**config.mk**
```make
export PLATFORM = asap7
export DESIGN_NAME = stack_reg_file
export DESIGN_NICKNAME = d
export VERILOG_FILES = /design/src/rtl/stack_reg_file.sv
export SDC_FILE = /design/constraint.sdc
export NUM_CORES = 1
export LEC_CHECK = 0
export BUFFER_PORTS_ARGS = -buffer_cell BUFx2_ASAP7_75t_R
export CAP_MARGIN = 20
export CORE_MARGIN = 2
export CORE_UTILIZATION = 25
export CORNER = BC
export DETAILED_ROUTE_END_ITERATION = 16
export SLEW_MARGIN = 20
export SYNTH_ARGS = -nofsm -noshare
export SYNTH_HDL_FRONTEND = slang
export SYNTH_SLANG_ARGS = --single-unit
```
**constraint.sdc**
```tcl
# times in ps, capacitances in fF
create_clock -name clk -period 890 [get_ports clk]
set_clock_uncertainty 10 [all_clocks]
set_input_delay 0 -clock clk [delete_from_list [all_inputs] [get_ports clk]]
set_output_delay 0 -clock clk [all_outputs]
set_load 2 [all_outputs]
```
**src/rtl/stack_reg_file.sv**
```systemverilog
// stack_reg_file: LIFO operand stack exposing the top two entries, with pop-0/1/2 plus push per edge.
// Define REG_FILE_GUARD_EN to suppress illegal ops and raise a sticky err flag.
module stack_reg_file #(
  parameter int DBITS = 32,
  parameter int DEPTH = 16
) (
  input  logic             clk,
  input  logic             rst,
  input  logic             en1,
  input  logic             en2,
  input  logic             we,
  input  logic [DBITS-1:0] din,
  output logic [DBITS-1:0] dout1,
  output logic [DBITS-1:0] dout2,
  output logic             empty,
  output logic             full,
  output logic             err
);
  localparam int AW = $clog2(DEPTH);
  localparam int SW = AW + 1;
  logic [DBITS-1:0] stk [DEPTH];
  logic [SW-1:0] sp, pops, base, sp_next;
  logic ok;
  always_comb begin
    pops = SW'(en1) + SW'(en1 & en2);
    base = sp - pops;
    sp_next = base + SW'(we);
  end
  assign dout1 = (sp == '0) ? '0 : stk[AW'(sp - SW'(1))];
  assign dout2 = (sp < SW'(2)) ? '0 : stk[AW'(sp - SW'(2))];
  assign empty = sp == '0;
  assign full  = sp == SW'(DEPTH);
`ifdef REG_FILE_GUARD_EN
  logic bad;
  // sp_next may wrap on underflow, but bad is already set by the first term then
  assign bad = (pops > sp) || (sp_next > SW'(DEPTH));
  assign ok  = !bad;
  always_ff @(posedge clk or posedge rst)
    if (rst) err <= 1'b0;
    else if (bad) err <= 1'b1;
`else
  assign ok  = 1'b1;
  assign err = 1'b0;
`endif
  always_ff @(posedge clk or posedge rst) begin
    if (rst) begin
      sp <= '0;
      for (int i = 0; i < DEPTH; i++) stk[i] <= '0;
    end else if (ok) begin
      sp <= sp_next;
      if (we) stk[AW'(base)] <= din;
    end
  end
endmodule

```
==> results.yml, run 1 <==
final_layout:
  fin_util_pct: 27.5
  drive_above_1_share_pct: 32.4
  syn_to_final_growth_pct: 9.04
  fin_nets: 3864
  n_antenna_cell: 0
  fin_cells: 4250
  stdcell_area_um2: 522
  n_fill_cell: 8273
clocking:
  cts-buffers-inserted: 29
  postCtsHoldBufs: 229
  clockRootBuffer: "BUFx16f"
  cts.path.max_buffers: 3
  cts.sinks: 517
  postCtsSetupRepairBufs: 0
  clk_latency_ps: 71
  htree_levels: 1
  path_clk_slew_ps: 18
  cts_tree: "built"
global_route:
  grt_use_m3_pct: 16.7
  grt_max_degree: 138
  use_m4_pct: 1.71
  grt.overflow.total: 0
  busiest_layer: "M2"
  grtUsagem2_pct: 18.2
  grt_pass1_wl_um: 21600
  grt_usage_pct: 7.82
  grt_pass1_vias: 30700
synthesis:
  syn_inst: 3268
  ys_ff_latch: 517
  ys_seq_area_share_pct: 40.9
  synthArstFlopShare_pct: 100
  yosys_most_used_dff: "DFFASRHQNx1"
  yosys_warnings: 1
  synth_cell_types: 44
  syn_area_um2: 479
  synth_area_per_cell_um2: 0.147
critical_path:
  r2r-end: "stk[2]$_DFFE_PP0P_"
  critical_path_arrival_ps: 558
  required_ps: 880
  cp-start-kind: "register"
  path_class: "register to output pin"
  reg2reg_depth: 8
  reg2reg_slack_ps: 367
  r2r_start: "sp[1]$_DFF_PP0_"
  crit_path_end_kind: "output pin"
  crit_fanout: 110
run:
  maxCapViolCount: 0
timing:
  final_max_slew_viol_count: 0
  worstMarginPinSlew_ps: 274
  hold_viol_final: 0
  period_share_pct: 63.8
  fin_setup_tns_ps: 0
  slew_headroom_pct: 14.4
  period_minus_slack_ps: 568
  grt_setup_unrepaired: "no"
  fmax_mhz: 1760
  setup_slack_ps: 322
  whs_ps: 6.64
  setup_viol: 0
placement:
  placed_cell_area_um2: 490
  dp_hpwl_um: 9140
  pre_cts_ws_ps: 413
  place_inst: 3968
  routabilityCongestion: 0.572
  portBuffers: 102
detailed_routing:
  wire_per_inst_um: 3.65
  num_vias: 37300
  postRouteWirelength_um: 15500
  drtIter0Drc: 1149
  drcViolationCount: 0
  dr.pass1.iters: 7
  antenna_left: 0
  vias_per_cell: 8.78
pwr:
  total_power_mw: 7.20
  p_leak_nw: 258
  power.density_nw_per_um2: 13800
  vdd_drop_max_uv: 5220
worst_hold_path:
  holdPathEnd: "stk[445]$_DFFE_PP0P_"
  min_from: "din[29]"
  hold_depth: 8
  hold_path.class: "input port to register"
die:
  io_pins: 104
  rows: 161
  coreArea_um2: 1900
  die_w_um: 47.8
  fp.dieH_um: 47.8
  start_util_pct: 25.2
  dieArea_um2: 2280
run_status:
  status: "finished, final reports clean"
[report_power, final]
part / switching, mW / internal, mW / leakage (nW)
Sequential: 0.458 / 1.54 / 64.5
Combinational: 2.38 / 2.00 / 179
Clock: 0.331 / 0.484 / 15.1
[layout make-up]
cell class	count	area, µm²	share of cell area, %
clock inverters	9	0.758	0.145
inverters	265	11.8	2.25
clock buffers	42	14.3	2.74
well taps	403	11.8	2.25
repair buffers	375	29.4	5.64
multi-input cells	2121	235	45.1
tie cells	518	22.7	4.34
flip-flops and latches	517	196	37.5
[state kept, by name, summed over array words and instances, names as in the netlist]
name,flops
stk,512
sp,5
[logic make-up (layout without fill, tap and decap cells)]
logic type | Yosys count | after routing | share of synthesized area (%)
xor gates and xnor gates | 16 | 16 | 0.542
adders and majority gates | 1 | 1 | 0.0274
and+or+nand+nor | 766 | 766 | 14.4
DFF | 517 | 517 | 40.9
other | 2 | 518 | 0.0183
AOI/OAI and AO/OA | 1338 | 1338 | 34.1
buffers and inverters | 628 | 691 | 9.91
[how the worst max path moves through the flow]
stage / from / endpoint / cells after the start
finish: sp[1]$_DFF_PP0_ / dout2[1] / 8
global route: sp[1]$_DFF_PP0_ / dout2[1] / 8
CTS: sp[1]$_DFF_PP0_ / dout2[8] / 8
detailed placement: sp[1]$_DFF_PP0_ / stk[12]$_DFFE_PP0P_ / 8
global placement: sp[1]$_DFF_PP0_ / stk[31]$_DFFE_PP0P_ / 8
floorplan: rst / sp[0]$_DFF_PP0_ / 1
[routing by layer]
metal / vias up / wire length [µm] / part of all wire (%)
M1: 12200 / - / -
M2: 21900 / 5430 / 35
M3: 2947 / 7860 / 51
M4: 231 / 1890 / 12
M5: 3 / 318 / 2.0
M6: 3 / 3 / 0.019
M7: - / 12 / 0.077
[cells in the mapped netlist (11+ instances only)]
| cell type | count | share of area (%) |
|---|---|---|
| NOR2x1 | 110 | 2.0 |
| OA22x2 | 13 | 0.40 |
| XNOR2x2 | 13 | 0.44 |
| INVx1 | 262 | 2.4 |
| AO22x1 | 12 | 0.33 |
| AOI211x1 | 23 | 0.84 |
| AO33x2 | 13 | 0.40 |
| AOI22x1 | 384 | 12 |
| AND2x2 | 112 | 2.0 |
| AO32x1 | 17 | 0.41 |
| OR3x1 | 70 | 1.3 |
| BUFx6f | 29 | 0.88 |
| OA21x2 | 208 | 4.4 |
| AOI21x1 | 67 | 1.6 |
| OAI22x1 | 13 | 0.40 |
| BUFx12f | 31 | 1.7 |
| OA222x2 | 23 | 0.84 |
| OR2x2 | 36 | 0.66 |
| BUFx3 | 66 | 1.2 |
| AO221x1 | 11 | 0.33 |
| DFFASRHQNx1 | 517 | 41 |
| OA211x2 | 341 | 8.3 |
| NAND2x1 | 392 | 7.2 |
| NOR2x2 | 28 | 0.85 |
| BUFx2 | 228 | 3.5 |
| AO21x1 | 194 | 3.5 |
[cells in the final DEF, fill, tap and decap left out, drive strengths merged, types with 6 or more instances in the layout]
master and count:
AND2 113, AND3 6, AO21 194, AO22 12
AO221 11, AO32 17, AO33 13, AOI21 67
AOI211 23, AOI22 384, BUF 417, DFFASRHQN 517
INV 274, NAND2 393, NOR2 138, OA21 208
OA211 341, OA22 13, OA222 23, OA33 7
OAI21 8, OAI22 13, OR2 36, OR3 70
OR4 6, TIEHI 517, XNOR2 15
[worst max-delay path, cell delays in order (launching register included)]
cell and delay, ps:
DFFASRHQNx1 46, BUFx6f 45, BUFx6f 63, AND2x4 39
XNOR2x2 62, NAND2x1 94, NOR2x1 23, AO32x1 35
BUFx2 20
Power figures use the tool's default switching activity.
==> run 2: changes to the inputs <==
==> constraint.sdc (replaced) <==
# times in ps, capacitances in fF
create_clock -name clk -period 465 [get_ports clk]
set_clock_uncertainty 10 [all_clocks]
set_input_delay 0 -clock clk [delete_from_list [all_inputs] [get_ports clk]]
set_output_delay 0 -clock clk [all_outputs]
set_load 2 [all_outputs]
==> results.yml, run 2 (synthesis gave the netlist of run 1 again) <==
die:
  dieArea_um2: 2280
  io_pins: 104
  die_w_um: 47.8
  coreArea_um2: 1900
  start_util_pct: 25.2
  fp.dieH_um: 47.8
  rows: 161
pwr:
  p_leak_nw: 267
  total_power_mw: 13.8
  vdd_drop_max_uv: 12300
  power.density_nw_per_um2: 26100
global_route:
  grt_usage_pct: 7.79
  grt_max_degree: 201
  use_m4_pct: 1.78
  grt_pass1_wl_um: 21600
  grt_pass1_vias: 30900
  grt_use_m3_pct: 16.6
  grtUsagem2_pct: 18.3
  grt.overflow.total: 0
  busiest_layer: "M2"
detailed_routing:
  vias_per_cell: 8.70
  postRouteWirelength_um: 15400
  wire_per_inst_um: 3.57
  antenna_left: 0
  drtIter0Drc: 1104
  dr.pass1.iters: 4
  drcViolationCount: 0
  num_vias: 37500
placement:
  placed_cell_area_um2: 495
  place_inst: 4010
  portBuffers: 102
  dp_hpwl_um: 9410
  routabilityCongestion: 0.572
final_layout:
  fin_nets: 3928
  fin_cells: 4313
  stdcell_area_um2: 530
  top_regs: "stk x512, sp x5"
  max_flop_register: "stk"
  drive_above_1_share_pct: 33.5
  syn_to_final_growth_pct: 10.6
  largest_reg_flops: 512
  n_antenna_cell: 0
  final_cell_mix: "DFFASRHQNx1 (517), TIEHIx1 (517), NAND2x1 (392)"
timing:
  period_share_pct: 95.1
  final_max_slew_viol_count: 0
  slew_headroom_pct: 29.9
  grt_setup_unrepaired: "no"
  period_minus_slack_ps: 442
  setup_viol: 0
  hold_viol_final: 0
  fin_setup_tns_ps: 0
  fmax_mhz: 2260
  worstMarginPinSlew_ps: 224
clocking:
  cts-buffers-inserted: 29
  clockRootBuffer: "BUFx16f"
  cts.sinks: 517
  cts.path.max_buffers: 3
  htree_levels: 1
  clk_latency_ps: 73
  path_clk_slew_ps: 18
  cts_tree: "built"
critical_path:
  r2r_start: "sp[0]$_DFF_PP0_"
  crit_path_end_kind: "output pin"
  required_ps: 455
  crit_path_start: "sp[0]$_DFF_PP0_"
  crit_fanout: 82
  cp-start-kind: "register"
  critical_path_arrival_ps: 432
  path_class: "register to output pin"
run:
  maxCapViolCount: 0
run_status:
  status: "finished, final reports clean"
worst_hold_path:
  hold_path.class: "input port to register"
  min_from: "din[22]"
## run 2: cell types whose count changed in the layout (fill, tap and decap cells not counted), sizes merged
cell and change:
BUF +62, INV +1
## run 2: report_power, final
group          total, mW  internal [mW]  switching [mW]
combinational       8.40           3.87            4.53
sequential          3.84           2.95           0.893
clock               1.55          0.921           0.633
## run 2: cell type report
cell class	count	area (µm²)
well taps	403	11.8
flip-flops and latches	517	196
multi-input cells	2121	235
inverters	265	11.8
clock inverters	10	0.802
fillers	8325	1370
tie cells	518	22.7
clock buffers	40	14.1
repair buffers	439	36.9
## run 2: worst paths after layout
check                                       endpoint  cells after the start  slack (ps)
worst max-delay path                        dout1[5]                      7          23
worst min-delay path             stk[22]$_DFFE_PP0P_                      7           8
worst max register to register  stk[400]$_DFFE_PP0P_                      6          94
worst min register to register  stk[478]$_DFFE_PP0P_                      1          29
max in group asynchronous       stk[480]$_DFFE_PP0P_                      8         345
min in group asynchronous       stk[391]$_DFFE_PP0P_                      8          16
## run 2: metal layers
metal	wire length [µm]	share of wire, %
M2	5430	35
M3	7850	51
M4	1840	12
M5	281	1.8
M6	0	0
M7	0	0
## run 2: through the flow
| step | setup slack [ps] | utilization [%] | hold WS [ps] |
|---|---|---|---|
| 2_1_floorplan | 128 | - | 11.8 |
| 3_3_place_gp | 91.9 | 26.0 | 12.8 |
| 3_5_place_dp | 96.7 | 26.0 | 8.74 |
| 4_1_cts | 16.4 | 27.8 | 0.0904 |
| 5_1_grt | 16.5 | 27.9 | 5.74 |
| 6_report | 22.9 | 27.9 | 7.64 |
## run 2: critical path, cell delays in order (launching register included)
cell and delay (ps):
DFFASRHQNx1 77, BUFx6f 34, BUFx16f 35, OA211x2 58
OA21x2 18, AO21x1 17, AO32x1 27, BUFx2 20
## run 2: repair_timing
| action | 4_1_cts | 5_1_grt |
|---|---|---|
| endpoints found under the hold margin | 727 | 0 |
| endpoints found under the setup margin | 0 | 6 |
| hold buffers | 245 | 0 |
| setup buffers | 0 | 3 |
==> run 3: changes to the inputs <==
--- a/config.mk
+++ b/config.mk
@@ -7,10 +7,13 @@
 export LEC_CHECK = 0
 export BUFFER_PORTS_ARGS = -buffer_cell BUFx2_ASAP7_75t_R
 export CAP_MARGIN = 20
+export CELL_PAD_IN_SITES_DETAIL_PLACEMENT = 1
+export CELL_PAD_IN_SITES_GLOBAL_PLACEMENT = 1
 export CORE_MARGIN = 2
 export CORE_UTILIZATION = 25
 export CORNER = BC
 export DETAILED_ROUTE_END_ITERATION = 16
+export PLACE_DENSITY = 0.55
 export SLEW_MARGIN = 20
 export SYNTH_ARGS = -nofsm -noshare
 export SYNTH_HDL_FRONTEND = slang
==> results.yml, run 3 (synthesis gave the netlist of run 1 again) <==
timing:
  fin_setup_tns_ps: 0
  hold_viol_final: 0
  period_share_pct: 97.3
  fmax_mhz: 2210
  final_max_slew_viol_count: 0
  setup_viol: 0
  worstMarginPinSlew_ps: 239
  slew_headroom_pct: 25.4
  grt_setup_unrepaired: "no"
  period_minus_slack_ps: 452
run:
  maxCapViolCount: 0
global_route:
  grt.overflow.total: 0
  grt_max_degree: 184
  grt_usage_pct: 8.49
  grt_pass1_wl_um: 23200
  grt_pass1_vias: 32100
placement:
  dp_hpwl_um: 10500
  portBuffers: 102
  place_inst: 4043
  routabilityCongestion: 0.565
detailed_routing:
  vias_per_cell: 8.75
  drtIter0Drc: 1008
  antenna_left: 0
  postRouteWirelength_um: 16900
  num_vias: 38200
  drcViolationCount: 0
  dr.pass1.iters: 4
  wire_per_inst_um: 3.86
final_layout:
  n_fill_cell: 9808
  area.sequential_um2: 196
  top_regs: "stk x512, sp x5"
  drive_above_1_share_pct: 34.4
  n_antenna_cell: 0
  max_flop_register: "stk"
  syn_to_final_growth_pct: 11.8
  final_cell_mix: "DFFASRHQNx1 (517), TIEHIx1 (517), NAND2x1 (392)"
  fin_nets: 3978
  largest_reg_flops: 512
  fin_cells: 4367
  multi_input_area_um2: 235
clocking:
  postCtsSetupRepairBufs: 0
  htree_levels: 1
  path_clk_slew_ps: 16
  cts.sinks: 517
  postCtsHoldBufs: 265
  cts.path.max_buffers: 3
  clockRootBuffer: "BUFx16f"
  clk_latency_ps: 74
  cts-buffers-inserted: 30
  cts_tree: "built"
critical_path:
  r2r_start: "sp[1]$_DFF_PP0_"
  slowest_stage: "OA211x2"
  path_class: "register to output pin"
  max_stage_delay_ps: 70
  crit_path_cell_trace: "BUFx6f, BUFx6f, OA211x2, OA222x2, AOI211x1, OA21x2, BUFx2"
  reg2reg_slack_ps: 70
  crit_fanout: 97
  reg2reg_depth: 7
  cp-start-kind: "register"
  required_ps: 455
  crit_path_end_kind: "output pin"
  crit_family: "compound AO/OA/AOI/OAI gates"
  worst-path-buf-inv: 3
  r2r-end: "stk[312]$_DFFE_PP0P_"
  crit_path_start: "sp[1]$_DFF_PP0_"
  critical_path_arrival_ps: 442
  crit_top_cell: "BUFx6f"
worst_hold_path:
  hold_path.class: "input port to register"
  min_from: "din[27]"
  holdPathEnd: "stk[155]$_DFFE_PP0P_"
  hold_depth: 7
pwr:
  vdd_drop_max_uv: 10100
  power.density_nw_per_um2: 26000
  total_power_mw: 13.9
  p_leak_nw: 273
die:
  start_util_pct: 25.2
  die_w_um: 47.8
  fp.dieH_um: 47.8
  rows: 161
  dieArea_um2: 2280
  io_pins: 104
  coreArea_um2: 1900
run_status:
  status: "finished, final reports clean"
==> run 3: final cells by class <==
class / instances / share of cell area (%)
tie: 518 / 4.23
timing repair buffer: 488 / 7.60
multi-input combinational: 2121 / 44.0
sequential: 517 / 36.6
inverter: 265 / 2.21
clock buffer: 46 / 2.97
clock inverter: 9 / 0.180
tap: 403 / 2.20
==> run 3: worst max-delay path by stage <==
stage | endpoint | slack [ps] | cells after the start
2_1_floorplan | sp[0]$_DFF_PP0_ | 128 | 1
4_1_cts | dout2[29] | 25 | 8
3_5_place_dp | stk[311]$_DFFE_PP0P_ | 98 | 7
3_3_place_gp | stk[312]$_DFFE_PP0P_ | 101 | 7
6_report | dout2[26] | 13 | 7
5_1_grt | dout2[30] | 0.6 | 8
==> run 3: layer usage <==
metal	track usage, %	vias to the layer above	share of wire (%)	wire [µm]
M1	-	12400	-	-
M2	21.5	23500	42	7120
M3	17.0	2157	48	8080
M4	1.80	163	8.3	1410
M5	0.950	0	1.6	274
M6	0	0	0	0
M7	0	-	0	0
==> run 3: power by group <==
part	switching (mW)	leakage (nW)	internal [mW]	total [mW]
clock network	0.661	16.7	1.03	1.69
logic	4.51	192	3.87	8.38
registers	0.899	64.5	2.95	3.85
total	6.07	273	7.85	13.9
==> run 3: per-stage QoR <==
stage          worst slack [ps]  hold slack (ps)  instance area, µm²  util (%)
2_1_floorplan               128             11.8                 501         -
3_3_place_gp                101             18.3                 497      26.2
3_5_place_dp               98.2             21.2                 498      26.2
4_1_cts                    25.4            0.126                 534      28.1
5_1_grt                   0.616             2.92                 535      28.2
6_report                   12.5             8.40                 535      28.2
==> run 3: worst register-to-register path, stage delays in order (launching register included) <==
cell and delay [ps]:
DFFASRHQNx1 51, BUFx6f 26, INVx4 77, OR4x1 53
AO21x1 22, AO21x2 39, BUFx3 61, AOI22x1 39
